### src/rtl/axi_ethernet_v3_01_a_axi_lite_ipic_bridge.sv
// rtl/axi_ethernet_v3_01_a_axi_lite_ipic_bridge.sv - AXI4-Lite slave to IPIC bridge, one transaction in flight
module axi_ethernet_v3_01_a_axi_lite_ipic_bridge #(
    parameter int C_S_AXI_ADDR_WIDTH = 12,
    parameter int C_TIMEOUT_CYCLES   = 64
) (
    input  logic                          bus2ip_clk,
    input  logic                          bus2ip_reset,
    input  logic [C_S_AXI_ADDR_WIDTH-1:0] s_axi_awaddr,
    input  logic                          s_axi_awvalid,
    output logic                          s_axi_awready,
    input  logic [31:0]                   s_axi_wdata,
    input  logic [3:0]                    s_axi_wstrb,
    input  logic                          s_axi_wvalid,
    output logic                          s_axi_wready,
    output logic [1:0]                    s_axi_bresp,
    output logic                          s_axi_bvalid,
    input  logic                          s_axi_bready,
    input  logic [C_S_AXI_ADDR_WIDTH-1:0] s_axi_araddr,
    input  logic                          s_axi_arvalid,
    output logic                          s_axi_arready,
    output logic [31:0]                   s_axi_rdata,
    output logic [1:0]                    s_axi_rresp,
    output logic                          s_axi_rvalid,
    input  logic                          s_axi_rready,
    output logic [C_S_AXI_ADDR_WIDTH-1:0] bus2ip_addr,
    output logic [31:0]                   bus2ip_data,
    output logic [3:0]                    bus2ip_be,
    output logic                          bus2ip_cs,
    output logic                          bus2ip_rdce,
    output logic                          bus2ip_wrce,
    input  logic                          ip2bus_rdack,
    input  logic                          ip2bus_wrack,
    input  logic                          ip2bus_error,
    input  logic [31:0]                   ip2bus_data
);

    typedef enum logic [1:0] {ST_IDLE, ST_ACCESS, ST_RESP} state_t;

    localparam logic [7:0] TIMEOUT_LAST = 8'(C_TIMEOUT_CYCLES - 1);

    state_t                          state_q, state_d;
    logic                            is_wr_q, is_wr_d;
    logic                            last_wr_q, last_wr_d;
    logic [7:0]                      timer_q, timer_d;
    logic                            awready_q, awready_d;
    logic                            wready_q, wready_d;
    logic                            arready_q, arready_d;
    logic                            bvalid_q, bvalid_d;
    logic [1:0]                      bresp_q, bresp_d;
    logic                            rvalid_q, rvalid_d;
    logic [1:0]                      rresp_q, rresp_d;
    logic [31:0]                     rdata_q, rdata_d;
    logic [C_S_AXI_ADDR_WIDTH-1:0]   addr_q, addr_d;
    logic [31:0]                     data_q, data_d;
    logic [3:0]                      be_q, be_d;
    logic                            cs_q, cs_d;
    logic                            rdce_q, rdce_d;
    logic                            wrce_q, wrce_d;

    logic wr_elig, rd_elig, grant_rd, grant_wr, ack, timeout, resp_done;
    logic [1:0] resp;

    // Round-robin: a contested grant goes to whichever type did not win last
    assign wr_elig   = s_axi_awvalid && s_axi_wvalid;
    assign rd_elig   = s_axi_arvalid;
    assign grant_rd  = rd_elig && (!wr_elig || last_wr_q);
    assign grant_wr  = wr_elig && !grant_rd;
    assign ack       = is_wr_q ? ip2bus_wrack : ip2bus_rdack;
    assign timeout   = (timer_q == TIMEOUT_LAST);
    assign resp      = (!ack || ip2bus_error) ? 2'b10 : 2'b00;
    assign resp_done = is_wr_q ? s_axi_bready : s_axi_rready;

    always_ff @(posedge bus2ip_clk) begin
        if (bus2ip_reset) begin
            state_q   <= ST_IDLE;
            is_wr_q   <= 1'b0;
            last_wr_q <= 1'b1;
            timer_q   <= '0;
            awready_q <= 1'b0;
            wready_q  <= 1'b0;
            arready_q <= 1'b0;
            bvalid_q  <= 1'b0;
            bresp_q   <= '0;
            rvalid_q  <= 1'b0;
            rresp_q   <= '0;
            rdata_q   <= '0;
            addr_q    <= '0;
            data_q    <= '0;
            be_q      <= '0;
            cs_q      <= 1'b0;
            rdce_q    <= 1'b0;
            wrce_q    <= 1'b0;
        end else begin
            state_q   <= state_d;
            is_wr_q   <= is_wr_d;
            last_wr_q <= last_wr_d;
            timer_q   <= timer_d;
            awready_q <= awready_d;
            wready_q  <= wready_d;
            arready_q <= arready_d;
            bvalid_q  <= bvalid_d;
            bresp_q   <= bresp_d;
            rvalid_q  <= rvalid_d;
            rresp_q   <= rresp_d;
            rdata_q   <= rdata_d;
            addr_q    <= addr_d;
            data_q    <= data_d;
            be_q      <= be_d;
            cs_q      <= cs_d;
            rdce_q    <= rdce_d;
            wrce_q    <= wrce_d;
        end
    end

    always_comb begin
        state_d = state_q;
        case (state_q)
            ST_IDLE:   if (grant_rd || grant_wr) state_d = ST_ACCESS;
            ST_ACCESS: if (ack || timeout)       state_d = ST_RESP;
            ST_RESP:   if (resp_done)            state_d = ST_IDLE;
            default:                             state_d = ST_IDLE;
        endcase
    end

    always_comb begin
        awready_d = 1'b0;
        wready_d  = 1'b0;
        arready_d = 1'b0;
        is_wr_d   = is_wr_q;
        last_wr_d = last_wr_q;
        timer_d   = timer_q;
        bvalid_d  = bvalid_q;
        bresp_d   = bresp_q;
        rvalid_d  = rvalid_q;
        rresp_d   = rresp_q;
        rdata_d   = rdata_q;
        addr_d    = addr_q;
        data_d    = data_q;
        be_d      = be_q;
        cs_d      = cs_q;
        rdce_d    = rdce_q;
        wrce_d    = wrce_q;
        case (state_q)
            ST_IDLE: begin
                if (grant_rd) begin
                    arready_d = 1'b1;
                    addr_d    = s_axi_araddr;
                    cs_d      = 1'b1;
                    rdce_d    = 1'b1;
                    is_wr_d   = 1'b0;
                    last_wr_d = 1'b0;
                    timer_d   = '0;
                end else if (grant_wr) begin
                    awready_d = 1'b1;
                    wready_d  = 1'b1;
                    addr_d    = s_axi_awaddr;
                    data_d    = s_axi_wdata;
                    be_d      = s_axi_wstrb;
                    cs_d      = 1'b1;
                    wrce_d    = 1'b1;
                    is_wr_d   = 1'b1;
                    last_wr_d = 1'b1;
                    timer_d   = '0;
                end
            end
            ST_ACCESS: begin
                timer_d = timer_q + 8'd1;
                // An ack on the final timer cycle still wins over the timeout
                if (ack || timeout) begin
                    cs_d   = 1'b0;
                    rdce_d = 1'b0;
                    wrce_d = 1'b0;
                    if (is_wr_q) begin
                        bvalid_d = 1'b1;
                        bresp_d  = resp;
                    end else begin
                        rvalid_d = 1'b1;
                        rresp_d  = resp;
                        rdata_d  = (ack && !ip2bus_error) ? ip2bus_data : 32'h0;
                    end
                end
            end
            ST_RESP: begin
                if (is_wr_q && s_axi_bready)   bvalid_d = 1'b0;
                if (!is_wr_q && s_axi_rready)  rvalid_d = 1'b0;
            end
            default: ;
        endcase
    end

    assign s_axi_awready = awready_q;
    assign s_axi_wready  = wready_q;
    assign s_axi_arready = arready_q;
    assign s_axi_bvalid  = bvalid_q;
    assign s_axi_bresp   = bresp_q;
    assign s_axi_rvalid  = rvalid_q;
    assign s_axi_rresp   = rresp_q;
    assign s_axi_rdata   = rdata_q;
    assign bus2ip_addr   = addr_q;
    assign bus2ip_data   = data_q;
    assign bus2ip_be     = be_q;
    assign bus2ip_cs     = cs_q;
    assign bus2ip_rdce   = rdce_q;
    assign bus2ip_wrce   = wrce_q;

endmodule

### config.mk
export PLATFORM = ihp-sg13g2
export DESIGN_NAME = axi_ethernet_v3_01_a_axi_lite_ipic_bridge
export DESIGN_NICKNAME = d
export VERILOG_FILES = /design/src/rtl/axi_ethernet_v3_01_a_axi_lite_ipic_bridge.sv
export SDC_FILE = /design/constraint.sdc
export NUM_CORES = 1
export LEC_CHECK = 0
export BUFFER_PORTS_ARGS = -buffer_cell sg13g2_buf_2
export CAP_MARGIN = 20
export CORE_ASPECT_RATIO = 0.8
export CORE_UTILIZATION = 26
export DETAILED_ROUTE_END_ITERATION = 8
export PLACE_DENSITY = 0.49
export SYNTH_ARGS = -nofsm -noshare
export SYNTH_HDL_FRONTEND = slang
export SYNTH_SLANG_ARGS = --single-unit
### constraint.sdc
create_clock -name bus2ip_clk -period 1.69 [get_ports bus2ip_clk]
set_clock_uncertainty 0.1 [all_clocks]
set_input_delay 0.0845 -clock bus2ip_clk [delete_from_list [all_inputs] [get_ports bus2ip_clk]]
set_output_delay 0.0845 -clock bus2ip_clk [all_outputs]
set_load 0.005 [all_outputs]
==> results of run 1 <==
critical path, cell delays in order:
cell	delay, ns
dlygate4sd3_1	0.36
buf_2	0.10
inv_1	0.06
a21oi_2	0.15
buf_1	0.21
nand2_1	0.09
a221oi_1	0.13
dlygate4sd3_1	0.40
layer usage:
layer	global-route usage	up-vias
Metal3	0.100	60
Metal4	0	0
Metal1	-	2487
Metal5	0	-
Metal2	0.159	2035
cell usage after synthesis (2+ instances only):
| master | instances |
|---|---|
| o21ai_1 | 37 |
| nor3_1 | 3 |
| nand3_1 | 7 |
| inv_1 | 26 |
| nor2_1 | 10 |
| buf_1 | 28 |
| a21o_1 | 2 |
| nand2b_1 | 6 |
| and4_1 | 2 |
| a221oi_1 | 19 |
| or2_1 | 2 |
| nand4_1 | 6 |
| nor2b_1 | 3 |
| nand2_1 | 159 |
| and2_1 | 6 |
| buf_8 | 3 |
| dfrbpq_1 | 101 |
| a21oi_1 | 62 |
worst paths after layout:
| path | slack [ns] | to | cells past startpoint | from |
|---|---|---|---|---|
| max reg2reg | 0.22 | bus2ip_addr[1]$_SDFFE_PP0P_ | 6 | state_q[1]$_SDFFE_PP0P_ |
| max | 0.18 | bus2ip_addr[1]$_SDFFE_PP0P_ | 8 | s_axi_arvalid |
| min | 0.04 | s_axi_rresp[1]$_SDFFE_PP0P_ | 4 | ip2bus_rdack |
| min reg2reg | 0.19 | bus2ip_rdce$_SDFFE_PP0P_ | 2 | bus2ip_rdce$_SDFFE_PP0P_ |
state kept, by name, indices dropped and copies added (netlist names), 2 cells and up:
register     flops
bus2ip_addr     12
state_q          2
timer_q          8
bus2ip_be        4
bus2ip_data     32
s_axi_rdata     32
logic make-up (layout without fill, tap and decap cells):
logic type             count (synthesis)  in the layout  synth area share
AO/OA/AOI/OAI                        121            121             0.147
XOR/XNOR                               1              1           0.00175
buffers and inverters                 59            391            0.0531
flip-flops                           101            101             0.598
multiplexers                           1              1           0.00219
other                                  2            103           0.00175
AND/OR/NAND/NOR                      208            208             0.196
stage by stage:
step / instances / worst slack (ns)
global route: 926 / 0.0482
finish: 926 / 0.179
floorplan: 594 / 0.428
global placement: 798 / 0.287
CTS: 924 / 0.0253
detailed placement: 798 / 0.252
final cells by class:
type	instances	area, sq um
Tie cell	103	748
Timing Repair Buffer	337	3690
Clock buffer	17	749
Sequential cell	101	4950
Clock inverter	11	59.9
Fill cell	1892	17600
Inverter	26	142
Multi-Input combinational cell	331	2880
report_power, final:
| group | internal (W) | total, W | switching, W |
|---|---|---|---|
| Sequential | 0.00338 | 0.00342 | 0.0000398 |
| Clock | 0.00144 | 0.00216 | 0.000725 |
| Combinational | 0.000313 | 0.000579 | 0.000265 |
| Total | 0.00513 | 0.00616 | 0.00103 |
timing repair:
action                                  CTS  global route
endpoints found under the setup margin    0             3
gates resized for setup                   0             3
hold buffers                             98             1
endpoints found under the hold margin    86             2
setup buffers                             0             1
layout by cell type (no fill, tap or decap), drive strengths merged, types with 2 or more instances in the layout:
| master | instances |
|---|---|
| tielo | 2 |
| nand4 | 6 |
| dlygate4sd3 | 99 |
| buf | 255 |
| nor2 | 10 |
| and4 | 2 |
| nor4 | 2 |
| nor3 | 3 |
| nand2b | 6 |
| o21ai | 37 |
| nor2b | 3 |
| nand3 | 7 |
| nand2 | 159 |
| a221oi | 19 |
| a21o | 2 |
| tiehi | 101 |
| a21oi | 63 |
| or2 | 2 |
| and2 | 6 |
| inv | 37 |
| dfrbpq | 101 |
==> metrics.yaml, run 1 <==
status: "finished, violations left"
violations: "max-fanout violations"
grt_pass1_wl_um: 33400
num_vias: 4582
dominantRegCellSynth: "dfrbpq_1"
maxSlewViolCount: 0
power_density_nw_per_um2: 466
routedWlPerCell_um: 23.5
synth_cell_types: 29
io_pins: 194
crit_path_start_kind: "primary input"
viasPerCell: 4.95
remaining_drc_errors: 0
drv_fanout: 1
cts_tree: "built"
clk_path_buf_depth: 2
synth_top_cell_by_area: "dfrbpq_1"
top_layer_used: "Metal4"
slew_headroom: 0.908
netlist_area_sq_um: 8270
stdcell_area_sq_um: 13200
finalCriticalPeriod_ns: 1.51
antenna_found_initial: 0
nNetsFinal: 1019
finalHoldWorstSlack_ns: 0.0419
critPathKind: "primary input to flip-flop"
clock.fmax_mhz: 662
place.gp.congestion: 0.551
antenna_left: 0
io_buffers: 191
die_y_um: 195
cap_viol_max_count: 0
wl_metal4_um: 331
metal2_length_um: 12400
setup_tns_ns: 0
cts_buffers: 17
cp.required_ns: 1.77
synth_top_area_frac: 0.598
chipWidth_um: 234
power.leakage_nw: 1190
drive_gt1_frac: 0.232
start_util: 0.269
finalCritPeriodShare: 0.894
die-area_sq_um: 45600
power.total_w: 0.00616
ys.warnings.count: 1
cts_root_buf: "buf_8"
grt_usage: 0.0635
rows: 41
synth_area_leaders: "dfrbpq_1 (60%), nand2_1 (14%), a21oi_1 (6.8%), o21ai_1 (4.1%), a221oi_1 (3.3%)"
finalHoldViolCount: 0
wl_metal3_um: 9110
grt_max_degree: 17
vdd_drop_max_uv: 8930
arrival_ns: 1.59
fin_util: 0.429
core_sq_um: 30800
cts.htree.levels: 4
placed_area_sq_um: 10800
ys_ff_latch: 101
grt-ovfl-total: 0
finalSetupViolCount: 0
syn_area_per_cell_sq_um: 16.8
grt_pass1_vias: 4916
rsz0062_at_grt: "no"
firstDrtPassIters: 4
cts.sinks: 101
diodes: 0
syn_to_final_growth_pct: 59.9
hp-class: "primary input to flip-flop"
clk_latency_ns: 0.30
seq_area_frac_synth: 0.598
wirelength_um: 21800
netlist_instances: 493
nWellTaps: 0
tightest_slew_ns: 0.231
clkTransAtPathRegs_ns: 0.03
drtIter0Drc: 145
cp_max_fo: 8
end_kind: "flip-flop"
post-dp-hpwl_um: 16800
(Power assumes the default switching activity.)
==> inputs of run 2 (changes only) <==
CAP_MARGIN = 10   (was 20)
CELL_PAD_IN_SITES_DETAIL_PLACEMENT = 0   (was unset)
CELL_PAD_IN_SITES_GLOBAL_PLACEMENT = 1   (was unset)
PLACE_DENSITY = 0.59   (was 0.49)
==> run 2 against run 1 <==
Net effect: the flow still finishes with violations (max-fanout violations); design area rose by 0.45%; first-iteration DRC count is 8.3% lower; final cell count up 0.65%; wire length up 0.22%; power up 0.17%; count of clock-buffer cells in the layout did not move; global-route usage up 0.073 points; largest cell class unchanged; largest power group unchanged; highest routed layer unchanged.
==> metrics.yaml, run 2 (synthesized netlist as in run 1, its figures left out) <==
pre_cts_slack_ns: 0.273  # +0.0204 ns
wl_metal3_um: 9370  # +2.9%
worstHoldStart: "ip2bus_rdack"
antenna_found_initial: 0  # unchanged
setup_tns_ns: 0  # unchanged
start_util: 0.269  # unchanged
drv_fanout: 1  # unchanged
power_density_nw_per_um2: 464  # -0.28%
end_kind: "flip-flop"
holdPathStages: 4  # unchanged
critPathKind: "primary input to flip-flop"
chipWidth_um: 234  # unchanged
stdcell_area_sq_um: 13300  # +0.45%
tightest_slew_ns: 0.389  # +0.159 ns
nNetsFinal: 1025  # +0.59%
grt_pass1_wl_um: 33800  # +1.1%
cp_max_fo: 8  # unchanged
vdd_drop_max_uv: 15300  # +71%
nWellTaps: 0  # unchanged
die_y_um: 195  # unchanged
wirelength_um: 21800  # +0.22%
num_vias: 4542  # -0.87%
remaining_drc_errors: 0  # unchanged
final_common_cell: "buf_2"
grt_max_degree: 17  # unchanged
placed_area_sq_um: 10800  # +0.37%
maxSlewViolCount: 0  # unchanged
metal2_length_um: 12400  # about the same
slew_headroom: 0.845  # -0.0632
arrival_ns: 1.68  # +0.09 ns
core_sq_um: 30800  # unchanged
status: "finished, violations left"
cts.htree.levels: 4  # unchanged
firstDrtPassIters: 4  # unchanged
cp.required_ns: 1.77  # about the same
hp-class: "primary input to flip-flop"
antenna_left: 0  # unchanged
grt-ovfl-total: 0  # unchanged
wl_metal4_um: 106  # -68%
clk_latency_ns: 0.30  # about the same
violations: "max-fanout violations"
clkTransAtPathRegs_ns: 0.03  # about the same
drive_gt1_frac: 0.237  # +0.00494
io_buffers: 191  # unchanged
crit_path_start_kind: "primary input"
drtIter0Drc: 133  # -8.3%
rows: 41  # unchanged
cts.sinks: 101  # unchanged
cap_viol_max_count: 0  # unchanged
cts_root_buf: "buf_8"
final_cell_mix: "buf_2 (200), nand2_1 (158), dfrbpq_1 (101), tiehi (101), dlygate4sd3_1 (100)"
syn_to_final_growth_pct: 60.6
diodes: 0  # unchanged
grt_pass1_vias: 4989  # +1.5%
rrSetupSlack_ns: 0.15  # -0.07 ns
rr_worst_depth: 6  # unchanged
rsz0062_at_grt: "no"
routedWlPerCell_um: 23.4  # -0.42%
finalHoldViolCount: 0  # unchanged
r2r_end: "bus2ip_addr[8]$_SDFFE_PP0P_"
finalCritPeriodShare: 0.946  # +0.0514
clock.fmax_mhz: 626  # -5.4%
cts_tree: "built"
clk_path_buf_depth: 2  # unchanged
fin_ws_ns: 0.0916  # -0.0869 ns
grt_usage: 0.0643  # +0.000733
cts_buffers: 17  # unchanged
io_pins: 194  # unchanged
die-area_sq_um: 45600  # unchanged
nFillCells: 1921  # +1.5%
post-dp-hpwl_um: 17100  # +1.8%
place.gp.congestion: 0.551  # about the same
r2r-start: "last_wr_q$_SDFFE_PP1P_"
power.leakage_nw: 1180  # -0.98%
finalSetupViolCount: 0  # unchanged
viasPerCell: 4.87  # -1.5%
holdPathEnd: "s_axi_rresp[1]$_SDFFE_PP0P_"
finalCriticalPeriod_ns: 1.60  # +0.0869 ns
==> run 2: changes by cell type in the layout (fill, tap and decap cells not counted), sizes merged <==
cell,change
dlygate4sd3,+1
buf,+5
==> run 2: power breakdown <==
group | internal [W] | switching (W)
registers | 0.00338 | 0.0000415
clock network | 0.00144 | 0.000731
logic | 0.000319 | 0.000262
total | 0.00513 | 0.00103
==> run 2: per-stage QoR <==
| stage | utilization | power, W | hold slack, ns | std cells |
|---|---|---|---|---|
| 3_3_place_gp | 0.351 | 0.00388 | 0.146 | 802 |
| 2_1_floorplan | - | 0.00364 | 0.0801 | 594 |
| 3_5_place_dp | 0.351 | 0.00388 | 0.152 | 802 |
| 4_1_cts | 0.431 | 0.00624 | 0.0115 | 930 |
| 6_report | 0.431 | 0.00617 | 0.0408 | 932 |
| 5_1_grt | 0.431 | 0.00641 | 0.0291 | 932 |
==> run 2: routing by layer <==
metal | part of all wire | vias up | global-route usage
Metal1 | - | 2487 | -
Metal2 | 0.57 | 2018 | 0.156
Metal3 | 0.43 | 37 | 0.105
Metal4 | 0.0049 | 0 | 0
Metal5 | 0 | - | 0
==> run 2: worst max-delay path by stage <==
| stage | startpoint | to | depth (start not counted) |
|---|---|---|---|
| 6_report | s_axi_arvalid | bus2ip_addr[8]$_SDFFE_PP0P_ | 8 |
| 5_1_grt | state_q[1]$_SDFFE_PP0P_ | s_axi_rdata[20]$_SDFFE_PP0P_ | 5 |
| 4_1_cts | state_q[1]$_SDFFE_PP0P_ | bus2ip_addr[3]$_SDFFE_PP0P_ | 6 |
| 3_5_place_dp | timer_q[0]$_SDFFE_PP0P_ | s_axi_rdata[28]$_SDFFE_PP0P_ | 5 |
| 3_3_place_gp | timer_q[0]$_SDFFE_PP0P_ | s_axi_rdata[15]$_SDFFE_PP0P_ | 6 |
| 2_1_floorplan | timer_q[0]$_SDFFE_PP0P_ | s_axi_rdata[22]$_SDFFE_PP0P_ | 6 |
==> run 2: layout make-up <==
cell class | instances | area [sq um] | area share
Sequential cell | 101 | 4950 | 0.372
Inverter | 26 | 142 | 0.0107
Multi-Input combinational cell | 331 | 2880 | 0.217
Timing Repair Buffer | 343 | 3760 | 0.283
Clock inverter | 11 | 59.9 | 0.00451
Clock buffer | 17 | 749 | 0.0564
Tie cell | 103 | 748 | 0.0563
==> run 2: worst max-delay path: stages <==
cell and delay (ns):
dlygate4sd3_1 0.36, buf_2 0.10, inv_1 0.05, a21oi_1 0.25, buf_1 0.23, nand2_1 0.09
a221oi_1 0.12, dlygate4sd3_1 0.39
==> run 2: timing repair <==
| item | CTS | global route |
|---|---|---|
| hold buffers | 100 | 0 |
| gates resized for setup | 0 | 2 |
| endpoints found under the setup margin | 0 | 4 |
| setup buffers | 0 | 2 |
| hold endpoints to repair | 89 | 0 |
==> inputs of run 3 (changes only) <==
--- a/config.mk
+++ b/config.mk
@@ -10,5 +10,5 @@
 export CELL_PAD_IN_SITES_DETAIL_PLACEMENT = 0
 export CELL_PAD_IN_SITES_GLOBAL_PLACEMENT = 1
-export CORE_ASPECT_RATIO = 0.8
+export CORE_ASPECT_RATIO = 0.75
 export CORE_UTILIZATION = 26
 export DETAILED_ROUTE_END_ITERATION = 8
==> constraint.sdc (replaced) <==
create_clock -name bus2ip_clk -period 1.69 [get_ports bus2ip_clk]
set_clock_uncertainty 0.1 [all_clocks]
set_input_delay 0.338 -clock bus2ip_clk [delete_from_list [all_inputs] [get_ports bus2ip_clk]]
set_output_delay 0.338 -clock bus2ip_clk [all_outputs]
set_load 0.005 [all_outputs]
==> run 3 against run 2 <==
Net effect: the run still ends with max-fanout violations unresolved; clock power hardly changed; wire length is 6.5% lower; fmax is 11% higher; largest cell class unchanged.
==> metrics.yaml, run 3 (synthesized netlist as in run 1, its figures left out) <==
routedWlPerCell_um: 24.7  # +5.4%
rsz0062_at_grt: "no"
cts.sinks: 101  # unchanged
end_kind: "flip-flop"
cp_max_fo: 8  # unchanged
core_sq_um: 31100  # +0.86%
nFillCells: 2019  # +5.1%
syn_to_final_growth_pct: 40.7
finalCritPeriodShare: 0.851  # -0.0946
slew_headroom: 0.889  # +0.0437
io_buffers: 191  # unchanged
cts_buffers: 17  # unchanged
remaining_drc_errors: 0  # unchanged
vdd_drop_max_uv: 6090  # -60%
nNetsFinal: 920  # -10%
post-dp-hpwl_um: 16700  # -2.3%
grt-ovfl-total: 0  # unchanged
rows: 40  # -2.4%
pre_cts_slack_ns: 0.229  # -0.0441 ns
crit_slowest_cell: "nand2_1"
cp.required_ns: 1.75  # -0.02 ns
grt_usage: 0.0597  # -0.00453
firstDrtPassIters: 4  # unchanged
cts_resized: 0  # unchanged
chipWidth_um: 241  # +2.8%
critPathKind: "flip-flop to flip-flop"
status: "finished, violations left"
clk_path_buf_depth: 2  # unchanged
place.gp.congestion: 0.548  # -0.47%
antenna_found_initial: 0  # unchanged
die-area_sq_um: 45700  # +0.11%
tightest_slew_ns: 0.279  # -0.110 ns
diodes: 0  # unchanged
clkTransAtPathRegs_ns: 0.03  # about the same
fin_ws_ns: 0.251  # +0.160 ns
grt_max_degree: 17  # unchanged
power_density_nw_per_um2: 517  # +11%
clock.fmax_mhz: 695  # +11%
num_vias: 4143  # -8.8%
crit_path_start_kind: "flip-flop"
antenna_left: 0  # unchanged
die_y_um: 189  # -2.6%
final_common_cell: "buf_2"
crit_chain: "nor2_1 -> nand2_1 -> buf_1 -> a21oi_1 -> a221oi_1"
maxSlewViolCount: 0  # unchanged
drtIter0Drc: 143  # +7.5%
power.leakage_nw: 1270  # +7.7%
cts_setup_buffers: 0  # unchanged
grt_pass1_wl_um: 31000  # -8.4%
arrival_ns: 1.50  # -0.18 ns
hp-class: "primary input to flip-flop"
fin_util: 0.375  # -0.0567
cts_tree: "built"
start_util: 0.266  # -0.00229
cp_slowest_stage_delay_ns: 0.32  # -0.07 ns
finalHoldViolCount: 0  # unchanged
setup_tns_ns: 0  # unchanged
cts.htree.levels: 4  # unchanged
cts_root_buf: "buf_8"
cts_hold_buf: 0  # -100%
violations: "max-fanout violations"
finalSetupViolCount: 0  # unchanged
final_cell_mix: "buf_2 (195), nand2_1 (159), dfrbpq_1 (101), tiehi (101), a21oi_1 (62)"
grt_pass1_vias: 4473  # -10%
cap_viol_max_count: 0  # unchanged
drv_fanout: 1  # unchanged
clk_latency_ns: 0.30  # about the same
drive_gt1_frac: 0.262  # +0.0253
wirelength_um: 20400  # -6.5%
viasPerCell: 5.01  # +2.8%
io_pins: 194  # unchanged
power.total_w: 0.00601  # -2.5%
nWellTaps: 0  # unchanged
finalCriticalPeriod_ns: 1.44  # -0.160 ns
[run 3: changes by cell type in the layout (fill, tap and decap cells not counted)]
cell	delta
dlygate4sd3_1	-100
buf_2	-5
buf_1	-3
buf_8	+2
buf_4	+1
nand2_1	+1
nand2_2	-1
nor2_1	+1
nor2_2	-1
[run 3: power breakdown]
part | internal [W] | switching (W)
registers | 0.00338 | 0.0000429
clock network | 0.00144 | 0.000725
logic | 0.000191 | 0.000240
total | 0.00500 | 0.00101
[run 3: routing by layer]
layer	routed length, um	global-route usage	vias to the layer above
Metal3	9090	0.0978	21
Metal1	-	-	2278
Metal5	0	0	-
Metal2	11300	0.146	1844
Metal4	68	0	0
[run 3: path summary, 6_finish.rpt]
| kind | startpoint | slack, ns | cells after the start | endpoint |
|---|---|---|---|---|
| worst max-delay path | state_q[1]$_SDFFE_PP0P_ | 0.25 | 5 | bus2ip_addr[8]$_SDFFE_PP0P_ |
| worst min-delay path | ip2bus_data[0] | 0.10 | 3 | s_axi_rdata[0]$_SDFFE_PP0P_ |
| worst max register to register | state_q[1]$_SDFFE_PP0P_ | 0.25 | 5 | bus2ip_addr[8]$_SDFFE_PP0P_ |
| worst min register to register | s_axi_rdata[6]$_SDFFE_PP0P_ | 0.19 | 2 | s_axi_rdata[6]$_SDFFE_PP0P_ |
[run 3: final cells by class]
cell class | count | area, sq um | area share
flip-flops and latches | 101 | 4950 | 0.425
tie cells | 103 | 748 | 0.0642
clock inverters | 11 | 59.9 | 0.00514
multi-input cells | 331 | 2870 | 0.247
inverters | 26 | 142 | 0.0122
repair buffers | 238 | 2120 | 0.182
clock buffers | 17 | 749 | 0.0644
[run 3: worst max-delay path, delay by kind of cell, from the launching register on]
family | cells | cell delay (ns)
compound gates | 2 | 0.23
buf+inv | 1 | 0.20
simple gates | 2 | 0.54
flops | 1 | 0.23
[run 3: metrics by stage]
stage                     area (sq um)  std cells  hold WS (ns)
after floorplan                   9000        594         0.172
after global placement           10800        799         0.181
after detailed placement         10800        799         0.184
after CTS                        11600        827        0.0733
after global routing             11600        827        0.0751
final                            11600        827         0.104
